==> config.mk <==
export PLATFORM = asap7
export DESIGN_NAME = pulse_burst_sequencer_flat
export DESIGN_NICKNAME = d
export VERILOG_FILES = /design/src/rtl/pulse_burst_sequencer_if.sv /design/src/rtl/pulse_burst_sequencer.sv /design/src/flat_wrapper.sv
export SDC_FILE = /design/constraint.sdc
export NUM_CORES = 1
export LEC_CHECK = 0
export BUFFER_PORTS_ARGS = -buffer_cell BUFx2_ASAP7_75t_R
export CAP_MARGIN = 20
export CELL_PAD_IN_SITES_DETAIL_PLACEMENT = 1
export CELL_PAD_IN_SITES_GLOBAL_PLACEMENT = 1
export CORE_UTILIZATION = 45
export CORNER = WC
export CTS_CLUSTER_DIAMETER = 8
export DETAILED_ROUTE_END_ITERATION = 10
export GPL_ROUTABILITY_DRIVEN = 0
export PLACE_DENSITY = 0.84
export SYNTH_ARGS = -nofsm -noshare
export SYNTH_HDL_FRONTEND = slang
export SYNTH_SLANG_ARGS = --single-unit
export TNS_END_PERCENT = 1
==> constraint.sdc <==
# times in ps, capacitances in fF
create_clock -name clk -period 1000 [get_ports clk]
set_input_delay 50 -clock clk [delete_from_list [all_inputs] [get_ports clk]]
set_output_delay 50 -clock clk [all_outputs]
set_load 2 [all_outputs]
==> src/rtl/pulse_burst_sequencer_if.sv <==
// Control/status bundle for the padiwa test-pulse sequencer.
// The master side loads config and issues start/stop; the slave side is the sequencer.
interface pulse_burst_sequencer_if #(
    parameter int CNT_W = 16,
    parameter int NCH   = 16
);
    logic             start;
    logic             stop;
    logic [CNT_W-1:0] cfg_width;
    logic [CNT_W-1:0] cfg_dead;
    logic [15:0]      cfg_count;
    logic [NCH-1:0]   cfg_mask;
    logic             cfg_walk;
    logic [NCH-1:0]   pulse_out;
    logic             spare_out;
    logic             busy;
    logic             done;
    logic [15:0]      pulse_cnt;

    modport master (
        output start, stop, cfg_width, cfg_dead, cfg_count, cfg_mask, cfg_walk,
        input  pulse_out, spare_out, busy, done, pulse_cnt
    );

    modport slave (
        input  start, stop, cfg_width, cfg_dead, cfg_count, cfg_mask, cfg_walk,
        output pulse_out, spare_out, busy, done, pulse_cnt
    );
endinterface

==> src/rtl/pulse_burst_sequencer.sv <==
// Programmable pulse-train generator for the 16 padiwa test-pulse channels:
// fixed width/dead time, finite or continuous count, all-channel or walking-channel mode.
module pulse_burst_sequencer #(
    parameter int CNT_W = 16,
    parameter int NCH   = 16
) (
    input  logic                    clk,
    input  logic                    reset,
    pulse_burst_sequencer_if.slave  bus
);

    localparam int PTR_W = $clog2(NCH);

    typedef enum logic [1:0] {IDLE, HIGH, LOW} state_t;

    state_t           state;
    logic [CNT_W-1:0] phase_cnt;
    logic [CNT_W-1:0] sh_width;
    logic [CNT_W-1:0] sh_dead;
    logic [15:0]      sh_count;
    logic [NCH-1:0]   sh_mask;
    logic             sh_walk;
    logic [PTR_W-1:0] ptr;
    logic [PTR_W-1:0] nxt_ptr;

    logic [NCH-1:0]   pulse_out_p0;
    logic             spare_out_p0;
    logic             busy_p0;
    logic             done_p0;
    logic [15:0]      pulse_cnt_p0;

    function automatic logic [CNT_W-1:0] at_least_one(input logic [CNT_W-1:0] v);
        at_least_one = (v == '0) ? CNT_W'(1) : v;
    endfunction

    function automatic logic [PTR_W-1:0] lowest_set(input logic [NCH-1:0] m);
        lowest_set = '0;
        for (int i = NCH - 1; i >= 0; i--) begin
            if (m[i]) lowest_set = PTR_W'(i);
        end
    endfunction

    // Index arithmetic wraps naturally because NCH is exactly 2**PTR_W.
    function automatic logic [PTR_W-1:0] next_set(input logic [NCH-1:0] m,
                                                  input logic [PTR_W-1:0] p);
        logic [PTR_W-1:0] idx;
        next_set = p;
        for (int i = NCH - 1; i >= 1; i--) begin
            idx = p + PTR_W'(i);
            if (m[idx]) next_set = idx;
        end
    endfunction

    function automatic logic [NCH-1:0] chan_sel(input logic             walk,
                                                input logic [NCH-1:0]   m,
                                                input logic [PTR_W-1:0] p);
        logic [NCH-1:0] one;
        one    = '0;
        one[p] = 1'b1;
        chan_sel = walk ? (one & m) : m;
    endfunction

    function automatic logic [15:0] sat_inc(input logic [15:0] v);
        sat_inc = (v == 16'hFFFF) ? v : v + 16'd1;
    endfunction

    assign nxt_ptr = next_set(sh_mask, ptr);

    always_ff @(posedge clk) begin
        if (reset) begin
            state        <= IDLE;
            phase_cnt    <= '0;
            sh_width     <= '0;
            sh_dead      <= '0;
            sh_count     <= '0;
            sh_mask      <= '0;
            sh_walk      <= 1'b0;
            ptr          <= '0;
            pulse_out_p0 <= '0;
            spare_out_p0 <= 1'b0;
            busy_p0      <= 1'b0;
            done_p0      <= 1'b0;
            pulse_cnt_p0 <= '0;
        end else begin
            done_p0 <= 1'b0;
            if (state != IDLE && bus.stop) begin
                state        <= IDLE;
                pulse_out_p0 <= '0;
                spare_out_p0 <= 1'b0;
                busy_p0      <= 1'b0;
                done_p0      <= 1'b1;
            end else begin
                case (state)
                    IDLE: begin
                        if (bus.start && !bus.stop) begin
                            sh_width     <= at_least_one(bus.cfg_width);
                            sh_dead      <= at_least_one(bus.cfg_dead);
                            sh_count     <= bus.cfg_count;
                            sh_mask      <= bus.cfg_mask;
                            sh_walk      <= bus.cfg_walk;
                            ptr          <= lowest_set(bus.cfg_mask);
                            phase_cnt    <= CNT_W'(1);
                            pulse_cnt_p0 <= 16'd1;
                            pulse_out_p0 <= chan_sel(bus.cfg_walk, bus.cfg_mask,
                                                     lowest_set(bus.cfg_mask));
                            spare_out_p0 <= 1'b1;
                            busy_p0      <= 1'b1;
                            state        <= HIGH;
                        end
                    end
                    HIGH: begin
                        if (phase_cnt >= sh_width) begin
                            pulse_out_p0 <= '0;
                            spare_out_p0 <= 1'b0;
                            phase_cnt    <= CNT_W'(1);
                            // Finite runs end straight from the last high phase, no trailing dead time.
                            if (sh_count != 16'd0 && pulse_cnt_p0 == sh_count) begin
                                busy_p0 <= 1'b0;
                                done_p0 <= 1'b1;
                                state   <= IDLE;
                            end else begin
                                state   <= LOW;
                            end
                        end else begin
                            phase_cnt <= phase_cnt + CNT_W'(1);
                        end
                    end
                    LOW: begin
                        if (phase_cnt >= sh_dead) begin
                            ptr          <= nxt_ptr;
                            pulse_out_p0 <= chan_sel(sh_walk, sh_mask, nxt_ptr);
                            spare_out_p0 <= 1'b1;
                            pulse_cnt_p0 <= sat_inc(pulse_cnt_p0);
                            phase_cnt    <= CNT_W'(1);
                            state        <= HIGH;
                        end else begin
                            phase_cnt <= phase_cnt + CNT_W'(1);
                        end
                    end
                    default: state <= IDLE;
                endcase
            end
        end
    end

    assign bus.pulse_out = pulse_out_p0;
    assign bus.spare_out = spare_out_p0;
    assign bus.busy      = busy_p0;
    assign bus.done      = done_p0;
    assign bus.pulse_cnt = pulse_cnt_p0;

endmodule
==> src/flat_wrapper.sv <==
// flat-port wrapper written by rule: the top's interface ports become plain ports
module pulse_burst_sequencer_flat 
#(
    parameter int CNT_W = 16,
    parameter int NCH   = 16
)
  (clk, reset, bus_start, bus_stop, bus_cfg_width, bus_cfg_dead, bus_cfg_count, bus_cfg_mask, bus_cfg_walk, bus_pulse_out, bus_spare_out, bus_busy, bus_done, bus_pulse_cnt);
  pulse_burst_sequencer_if #(.CNT_W(CNT_W), .NCH(NCH)) bus_i ();
  input  logic clk;
  input  logic reset;
  input wire logic [$bits(bus_i.start)-1:0] bus_start;
  input wire logic [$bits(bus_i.stop)-1:0] bus_stop;
  input wire logic [$bits(bus_i.cfg_width)-1:0] bus_cfg_width;
  input wire logic [$bits(bus_i.cfg_dead)-1:0] bus_cfg_dead;
  input wire logic [$bits(bus_i.cfg_count)-1:0] bus_cfg_count;
  input wire logic [$bits(bus_i.cfg_mask)-1:0] bus_cfg_mask;
  input wire logic [$bits(bus_i.cfg_walk)-1:0] bus_cfg_walk;
  output wire logic [$bits(bus_i.pulse_out)-1:0] bus_pulse_out;
  output wire logic [$bits(bus_i.spare_out)-1:0] bus_spare_out;
  output wire logic [$bits(bus_i.busy)-1:0] bus_busy;
  output wire logic [$bits(bus_i.done)-1:0] bus_done;
  output wire logic [$bits(bus_i.pulse_cnt)-1:0] bus_pulse_cnt;
  assign bus_i.start = bus_start;
  assign bus_i.stop = bus_stop;
  assign bus_i.cfg_width = bus_cfg_width;
  assign bus_i.cfg_dead = bus_cfg_dead;
  assign bus_i.cfg_count = bus_cfg_count;
  assign bus_i.cfg_mask = bus_cfg_mask;
  assign bus_i.cfg_walk = bus_cfg_walk;
  assign bus_pulse_out = bus_i.pulse_out;
  assign bus_spare_out = bus_i.spare_out;
  assign bus_busy = bus_i.busy;
  assign bus_done = bus_i.done;
  assign bus_pulse_cnt = bus_i.pulse_cnt;
  pulse_burst_sequencer #(.CNT_W(CNT_W), .NCH(NCH)) u_core (.clk(clk), .reset(reset), .bus(bus_i));
endmodule
==> run_results.csv, run 1 <==
group,metric,value,unit
sta,setup_ws,71.1,ps
job,cap_viol_max_count,0,
sta,worst_pin_slew,252,ps
synth,avgSynthCellArea,0.117,µm²
synth,synth_common_cells,"140 x OA211x2, 122 x BUFx2, 122 x DFFHQNx1, 118 x INVx1, 93 x NAND2x1",
cts,root_buffer,"BUFx4",
cts,cts-buffers-inserted,17,
floorplan,die_x,19.5,µm
drt,avgViaCountPerCell,8.26,
grt,grt_pass1_wl,5.75,mm
pwr,p_per_area,4040,nW/µm²
drt,ant_nets,0,
floorplan,core_area,302,µm²
synth,yosysTopAreaCellShare,25.7,%
min_path,hold_class,"input pin to flop",
cells_and_area,antenna_cells,0,
sta,final_hold_viol_count,0,
synth,syn_nets,1247,
cells_and_area,postLayoutCoreUtil,50.9,%
grt,grt_pass1_vias,10657,
synth,yosys_warnings,1,
critical_path,r2r_setup_slack,71,ps
critical_path,cpPeakStageDelay,134,ps
sta,min_period_over_period,92.9,%
sta,whs,4.74,ps
floorplan,io_pins,104,
sta,relSlewSlack,21.3,%
critical_path,crit_path_start,"u_core.ptr[0]",
cells_and_area,fillCellCount,2062,
cells_and_area,final_layout_size_suffix_gt1_share,46.0,%
floorplan,die_area,381,µm²
pwr,vdd_drop_max,1.44,mV
cells_and_area,area_growth,11.4,%
sta,fin_skew,13.7,ps
critical_path,cp_max_fo,21,
place,pre_cts_slack,95.0,ps
cts,cts.path.max_buffers,2,
critical_path,required,1101,ps
drt,drt-m2-wl,1.40,mm
synth,syn_area,138,µm²
cts,cts_tree,"built",
critical_path,cp-endpoint,"u_core.bus.pulse_out[6]",
sta,timing.fmax,1080,MHz
drt,post_drt_wl_per_cell,2.70,µm
sta,setup-violations-final,0,
floorplan,start_util,45.7,%
floorplan,die_h,19.5,µm
drt,wl_m3,1.94,mm
drt,vias,11568,
synth,synthTopCellsByArea,"DFFHQNx1 26%, OA211x2 12%, BUFx2 6.4%",
cts,clkLatencyLatePin,131,ps
cts,clkSinkCount,122,
critical_path,endpoint_kind,"flop",
critical_path,critical_path.cell_chain,"INVx1 -> OA211x2 -> OR3x1 -> OA211x2 -> OR3x1 -> OR5x1 -> AO21x1 -> AO21x1 -> AO221x1 -> NOR2x1 -> AO221x1 -> AND4x2",
place,dpl-instance-area,141,µm²
grt,grt-ovfl-total,0,
status,status,"finished, final reports clean",
drt,drtIter0Drc,402,
cts,cts.htree.levels,4,
synth,netlist_instances,1178,
critical_path,ff2ff_path_depth,12,
pwr,total_power,622,µW
synth,async_reset_ff_share,0,%
place,dp_hpwl,2.66,mm
sta,rsz0062_at_grt,"no",
cts,cts_resized,0,
critical_path,crit_path_start_kind,"flop",
cells_and_area,fin_nets,1329,
synth,netlist-cell-type-count,42,
synth,synth_top_cell_by_area,"DFFHQNx1",
critical_path,r2r_start,"u_core.ptr[0]",
synth,synthFlopType,"DFFHQNx1",
grt,grt_max_degree,63,
pwr,leakagePower,1890,nW
cells_and_area,postLayoutCellArea,154,µm²
critical_path,path_class,"flop to flop",
drt,wl_m4,385,µm
place,place_inst,1291,
floorplan,fp-row-count,64,
drt,wl,3.79,mm
place,io_buffers,103,
synth,ys_seq_elements,122,
sta,drv_slew,0,
critical_path,cp_slowest_cell,"DFFHQNx1",
critical_path,r2r-end,"u_core.bus.pulse_out[6]",
cells_and_area,layoutNonFillerInstCount,1401,
sta,period_minus_slack,929,ps
synth,seq_area_frac_synth,25.7,%
drt,drt_pre_antenna_iters,4,
drt,post-route-drc-count,0,
cts,path_clk_slew,26,ps
sta,setup_tns,0,ps
synth,synth.most_common_cell,"OA211x2",
grt,gr-usage-all-layers,11.8,%
critical_path,arrival,1030,ps
-- state kept, by name (all words and copies together), names as in the netlist, 2 cells and up --
| signal | cells |
|---|---|
| u_core.bus.pulse_out | 16 |
| u_core.phase_cnt | 16 |
| u_core.sh_width | 16 |
| u_core.sh_dead | 16 |
| u_core.ptr | 4 |
| u_core.sh_mask | 16 |
| u_core.sh_count | 16 |
| u_core.state | 2 |
| u_core.bus.pulse_cnt | 16 |
-- cells in the final DEF (no fill, tap or decap), drive strengths merged, types with 4 or more instances in the layout --
cell type,synthesis,routed
BUF,132,216
OA211,140,140
DFFHQN,122,122
INV,118,122
NAND2,93,93
OR3,73,73
OR2,59,59
OA21,48,48
XNOR2,47,47
AND3,45,45
AO21,39,39
NOR2,35,35
AO221,34,34
AND2,34,34
AND4,28,28
OR4,22,22
OAI21,19,19
AOI21,15,15
AOI211,14,14
AO22,12,12
OR5,7,7
CKINVDC,0,7
AO32,5,5
NOR3,4,4
AOI22,4,4
AO211,4,4
OA22,4,4
-- cell families after synthesis --
family,Yosys count,share of synthesized area (%)
AND/OR/NAND/NOR,405,26.7
AO/OA/AOI/OAI,350,30.7
buffers and inverters,250,10.9
flip-flops,122,25.7
XOR/XNOR,49,5.69
adder cells (fa/ha/maj),2,0.190
-- layer usage --
layer,part of all wire (%),global-route usage [%]
M2,37,26.5
M3,51,25.2
M4,10,3.03
M5,1.7,1.91
M6,0,0
M7,0,0
-- where the power goes --
group          switching [mW]  total [mW]  internal (mW)
logic                   0.164       0.317          0.152
clock network          0.0596       0.148         0.0886
registers              0.0153       0.157          0.141
-- how the worst min path moves through the flow --
stage | depth (start not counted) | slack [ps] | to | from
3_5_place_dp | 2 | 94 | u_core.phase_cnt[2] | reset
5_1_grt | 3 | 0.1 | u_core.sh_dead[5] | bus_cfg_dead[5]
6_report | 3 | 5 | u_core.sh_dead[5] | bus_cfg_dead[5]
3_3_place_gp | 2 | 93 | u_core.phase_cnt[1] | reset
2_1_floorplan | 2 | 81 | u_core.phase_cnt[1] | reset
4_1_cts | 3 | 0.4 | u_core.sh_dead[6] | bus_cfg_dead[6]
-- repair_timing --
action | CTS | global route
hold buffers | 65 | 13
setup buffers | 0 | 0
hold endpoints to repair | 36 | 14
-- worst max-delay path: cells and delay by family, from the launching register on --
kind | cells | cell delay (ps)
buf+inv | 1 | 121
simple gates | 5 | 273
flops | 1 | 134
compound gates | 6 | 373
-- final cells by class --
type,count,area [µm²],area share [%]
multi-input combinational,806,87.5,56.9
sequential,122,35.6,23.1
timing repair buffer,195,14.3,9.30
inverter,118,5.18,3.36
clock buffer,21,4.88,3.17
tap,128,3.73,2.43
clock inverter,11,2.67,1.73
Note: power is estimated with default switching activity, not from simulation.
==> run 2, diff against run 1 <==
--- a/config.mk
+++ b/config.mk
@@ -7,14 +7,15 @@
 export LEC_CHECK = 0
 export BUFFER_PORTS_ARGS = -buffer_cell BUFx2_ASAP7_75t_R
 export CAP_MARGIN = 20
-export CELL_PAD_IN_SITES_DETAIL_PLACEMENT = 1
+export CELL_PAD_IN_SITES_DETAIL_PLACEMENT = 0
 export CELL_PAD_IN_SITES_GLOBAL_PLACEMENT = 1
 export CORE_UTILIZATION = 45
 export CORNER = WC
 export CTS_CLUSTER_DIAMETER = 8
+export CTS_CLUSTER_SIZE = 12
 export DETAILED_ROUTE_END_ITERATION = 10
 export GPL_ROUTABILITY_DRIVEN = 0
-export PLACE_DENSITY = 0.84
+export PLACE_DENSITY_LB_ADDON = 0.2
 export SYNTH_ARGS = -nofsm -noshare
 export SYNTH_HDL_FRONTEND = slang
 export SYNTH_SLANG_ARGS = --single-unit
==> run_results.csv, run 2 (synthesis gave the netlist of run 1 again) <==
group,metric,value,unit
cells_and_area,fillCellCount,1625,
drt,vias,11145,
sta,worst_pin_slew,243,ps
cells_and_area,final_layout_size_suffix_gt1_share,45.1,%
critical_path,cp_max_fo,21,
sta,timing.fmax,1110,MHz
drt,wl,3.41,mm
cts,root_buffer,"BUFx4",
cells_and_area,final_cell_mix,"171 x BUFx2, 140 x OA211x2, 121 x DFFHQNx1",
cts,clkLatencyLatePin,125,ps
cts,path_clk_slew,23,ps
floorplan,io_pins,104,
cts,cts.path.max_buffers,2,
cells_and_area,area_growth,9.19,%
pwr,vdd_drop_max,1.16,mV
cells_and_area,fin_nets,1309,
critical_path,arrival,1003,ps
drt,drtIter0Drc,415,
critical_path,required,1101,ps
critical_path,critical_path.cell_chain,"INVx1 -> OA211x2 -> OR3x1 -> OA211x2 -> OR3x1 -> OR5x1 -> AO21x1 -> AO21x1 -> AO221x1 -> NOR2x1 -> AO221x1 -> AND4x2",
cts,clkSinkCount,122,
grt,grt_max_degree,65,
sta,fin_skew,9.24,ps
drt,drt_pre_antenna_iters,6,
grt,grt_pass1_vias,9790,
critical_path,r2r_setup_slack,98,ps
pwr,p_switching,229,µW
floorplan,core_area,302,µm²
place,io_buffers,103,
min_path,hp-start,"bus_cfg_width[12]",
grt,gr-usage-all-layers,10.6,%
pwr,sequentialPowerShare,25.6,%
cells_and_area,layout.cells.most_common,"BUFx2",
sta,drv_slew,0,
pwr,p_int,376,µW
drt,ant_nets,0,
sta,rsz0062_at_grt,"no",
sta,relSlewSlack,24.0,%
drt,post-route-drc-count,0,
floorplan,die_h,19.5,µm
drt,avgViaCountPerCell,8.07,
pwr,combPwrFrac,51.8,%
place,dp_hpwl,2.56,mm
critical_path,cpPeakStageDelay,121,ps
cts,cts-buffers-inserted,17,
critical_path,path_class,"flop to flop",
pwr,pwr-share-clk,22.6,%
floorplan,die_area,381,µm²
cts,cts.htree.levels,4,
min_path,hold_depth,4,
drt,post_drt_wl_per_cell,2.47,µm
grt,grt_pass1_wl,5.19,mm
critical_path,crit_path_start_kind,"flop",
floorplan,fp-row-count,64,
cells_and_area,antenna_cells,0,
sta,period_minus_slack,902,ps
pwr,leakagePower,1860,nW
sta,final_hold_viol_count,0,
sta,min_period_over_period,90.2,%
status,status,"finished, final reports clean",
min_path,hold_class,"input pin to flop",
critical_path,r2r-end,"u_core.bus.pulse_out[7]",
job,cap_viol_max_count,0,
floorplan,start_util,45.7,%
sta,setup_tns,0,ps
cts,cts_tree,"built",
min_path,min_to,"u_core.sh_width[0]",
pwr,p_per_area,4020,nW/µm²
cells_and_area,layoutNonFillerInstCount,1381,
critical_path,cp_slowest_cell,"DFFHQNx1",
critical_path,endpoint_kind,"flop",
grt,grt-ovfl-total,0,
floorplan,die_x,19.5,µm
critical_path,r2r_start,"u_core.ptr[0]",
pwr,swShare,37.7,%
critical_path,ff2ff_path_depth,12,
sta,setup-violations-final,0,
place,place_inst,1287,
run 2: changes by cell type in the layout (fill, tap and decap cells not counted), sizes merged:
cell,previous run,this run
BUF,216,198
CKINVDC,7,1
INV,122,126
run 2: cell type report:
class                   count  area [µm²]  area share (%)
flip-flops and latches    122        35.6            23.6
multi-input cells         806        87.5            58.0
inverters                 118        5.18            3.43
clock buffers              23        4.88            3.24
well taps                 128        3.73            2.47
clock inverters             9        1.05           0.696
repair buffers            175        12.9            8.55
run 2: stage by stage:
step                cell area [µm²]  hold slack [ps]  utilization (%)  worst slack, ps  power (mW)
floorplan                       138             81.1                -              246       0.433
global placement                140             92.5             46.4              126       0.468
detailed placement              140             92.7             46.4              112       0.468
CTS                             150           0.0422             49.7              108       0.606
global route                    151           0.0947             49.9             80.1       0.626
finish                          151             4.41             49.9             97.6       0.607
run 2: routing by layer:
metal  up-vias  GRT usage (%)  wire length [µm]
M3         707           20.8              1650
M1        4307              -                 -
M4          73           2.58               316
M7           -              0                 0
M2        6058           25.5              1360
M5           0           2.32                78
M6           0              0                 0
run 2: critical path: cells and delay by family, from the launching register on:
| family | cells | cell delay [ps] |
|---|---|---|
| AND/OR/NAND/NOR | 5 | 274 |
| buffers and inverters | 1 | 108 |
| flip-flops | 1 | 121 |
| AO/OA/AOI/OAI | 6 | 371 |
run 2: worst max path at each step:
stage / startpoint / endpoint / slack (ps)
floorplan: u_core.ptr[1] / u_core.bus.pulse_out[6] / 246
global placement: u_core.ptr[0] / u_core.bus.pulse_out[6] / 126
detailed placement: u_core.ptr[0] / u_core.bus.pulse_out[7] / 112
CTS: u_core.ptr[0] / u_core.bus.pulse_out[6] / 108
global route: u_core.ptr[0] / u_core.bus.pulse_out[6] / 80
finish: u_core.ptr[0] / u_core.bus.pulse_out[7] / 98
run 2: power by group through the flow:
stage / combinational, mW / clock [mW] / sequential [mW]
after global routing: 0.327 / 0.142 / 0.157
after floorplan: 0.277 / 0 / 0.155
after detailed placement: 0.308 / 0 / 0.159
after CTS: 0.312 / 0.138 / 0.156
final: 0.314 / 0.137 / 0.155
after global placement: 0.309 / 0 / 0.159
run 2: timing repair:
item / in CTS / in global routing
hold buffers: 55 / 7
hold endpoints to repair: 36 / 7
resized for setup: 0 / 0
setup buffers: 0 / 0
==> run 3, diff against run 2 <==
--- a/config.mk
+++ b/config.mk
@@ -5,7 +5,7 @@
 export SDC_FILE = /design/constraint.sdc
 export NUM_CORES = 1
 export LEC_CHECK = 0
-export BUFFER_PORTS_ARGS = -buffer_cell BUFx2_ASAP7_75t_R
+export BUFFER_PORTS_ARGS = -buffer_cell BUFx3_ASAP7_75t_R
 export CAP_MARGIN = 20
 export CELL_PAD_IN_SITES_DETAIL_PLACEMENT = 0
 export CELL_PAD_IN_SITES_GLOBAL_PLACEMENT = 1
==> run_results.csv, run 3 (synthesis gave the netlist of run 1 again) <==
group,metric,value,unit
status,status,"finished, final reports clean",
grt,grt_pass1_vias,9899,
cts,cts_resized,0,
cts,cts_tree,"built",
min_path,hold_class,"input pin to flop",
grt,grt_max_degree,88,
cells_and_area,postLayoutCoreUtil,51.2,%
cts,clkLatencyLatePin,126,ps
drt,drtIter0Drc,340,
cts,cts.path.max_buffers,2,
cells_and_area,final_layout_size_suffix_gt1_share,46.0,%
drt,avgViaCountPerCell,8.04,
place,dpl-instance-area,142,µm²
critical_path,cp_max_fo,21,
place,dp_hpwl,2.57,mm
grt,grt-ovfl-total,0,
drt,drt_pre_antenna_iters,4,
cells_and_area,antenna_cells,0,
job,cap_viol_max_count,0,
cells_and_area,final_cell_mix,"140 x OA211x2, 121 x DFFHQNx1, 117 x INVx1",
cts,ctsHoldBuffers,67,
sta,setup_tns,0,ps
cells_and_area,layoutNonFillerInstCount,1403,
sta,period_minus_slack,905,ps
pwr,vdd_drop_max,1.22,mV
critical_path,path_class,"flop to flop",
drt,post_drt_wl_per_cell,2.43,µm
pwr,total_power,627,µW
cts,path_clk_slew,25,ps
critical_path,required,1101,ps
sta,relSlewSlack,24.5,%
pwr,leakagePower,1970,nW
cells_and_area,area_growth,12.1,%
critical_path,endpoint_kind,"flop",
grt,grt_pass1_wl,5.22,mm
floorplan,start_util,45.7,%
critical_path,arrival,1006,ps
cts,clkSinkCount,122,
place,place_inst,1286,
cells_and_area,layout.cells.most_common,"OA211x2",
sta,min_period_over_period,90.5,%
floorplan,die_x,19.5,µm
cts,root_buffer,"BUFx4",
cts,cts-buffers-inserted,17,
sta,drv_slew,0,
sta,whs,7.04,ps
sta,setup-violations-final,0,
min_path,min_to,"u_core.bus.pulse_out[8]",
drt,wl,3.42,mm
critical_path,r2r_setup_slack,95,ps
min_path,hp-start,"bus_cfg_mask[8]",
grt,gr-usage-all-layers,10.6,%
sta,setup_ws,95.1,ps
drt,ant_nets,0,
critical_path,r2r-end,"u_core.bus.pulse_out[7]",
floorplan,io_pins,104,
min_path,hold_depth,3,
floorplan,die_area,381,µm²
place,io_buffers,103,
cts,cts_setup_buffers,0,
place,pre_cts_slack,111,ps
drt,post-route-drc-count,0,
sta,rsz0062_at_grt,"no",
sta,final_hold_viol_count,0,
critical_path,ff2ff_path_depth,12,
floorplan,die_h,19.5,µm
sta,worst_pin_slew,242,ps
floorplan,core_area,302,µm²
cells_and_area,postLayoutCellArea,155,µm²
drt,vias,11279,
critical_path,crit_path_start_kind,"flop",
cts,cts.htree.levels,4,
critical_path,r2r_start,"u_core.ptr[0]",
cells_and_area,fin_nets,1331,
sta,timing.fmax,1110,MHz
sta,fin_skew,10.1,ps
floorplan,fp-row-count,64,
pwr,p_per_area,4050,nW/µm²
-- run 3: cell count changes in the layout (fill, tap and decap cells not counted) --
| cell | change |
|---|---|
| BUFx6f | +1 |
| BUFx4f | -1 |
| INVx5 | -2 |
| BUFx10 | -1 |
| BUFx5 | -1 |
| BUFx24 | +2 |
| CKINVDCx6p67 | +2 |
| BUFx2 | -79 |
| BUFx3 | +101 |
| INVx6 | +3 |
| INVx3 | -2 |
| CKINVDCx5p33 | -1 |
-- run 3: worst max-delay path, stage by stage (launching register included) --
cell and delay (ps):
DFFHQNx1 123, INVx1 110, OA211x2 109, OR3x1 56, OA211x2 72, OR3x1 54
OR5x1 70, AO21x1 35, AO21x1 35, AO221x1 71, NOR2x1 44, AO221x1 50
AND4x2 50
-- run 3: how the worst max path moves through the flow --
stage                   from                      end  cells after the start
6_report       u_core.ptr[0]  u_core.bus.pulse_out[7]                     12
5_1_grt        u_core.ptr[0]  u_core.bus.pulse_out[7]                     12
4_1_cts        u_core.ptr[0]  u_core.bus.pulse_out[7]                     12
3_5_place_dp   u_core.ptr[0]  u_core.bus.pulse_out[7]                     12
3_3_place_gp   u_core.ptr[0]  u_core.bus.pulse_out[7]                     12
2_1_floorplan  u_core.ptr[1]  u_core.bus.pulse_out[6]                     13
-- run 3: power breakdown --
group          switching (mW)  internal, mW  leakage [nW]
Sequential             0.0136         0.141           327
Combinational           0.163         0.155          1510
Clock                  0.0558        0.0963           133
-- run 3: final cells by class --
type	count	area (µm²)
tap	128	3.73
inverter	118	5.18
timing repair buffer	197	16.0
clock buffer	23	5.44
multi-input combinational	806	87.5
sequential	122	35.6
fill	1639	147
clock inverter	9	1.43
-- run 3: routing by layer --
layer | track usage, % | wire (µm) | vias to the layer above | share of wire, %
M1 | - | - | 4351 | -
M2 | 25.1 | 1380 | 6210 | 40
M3 | 21.7 | 1690 | 651 | 49
M4 | 2.61 | 287 | 67 | 8.4
M5 | 1.96 | 57 | 0 | 1.7
M6 | 0 | 0 | 0 | 0
M7 | 0 | 0 | - | 0
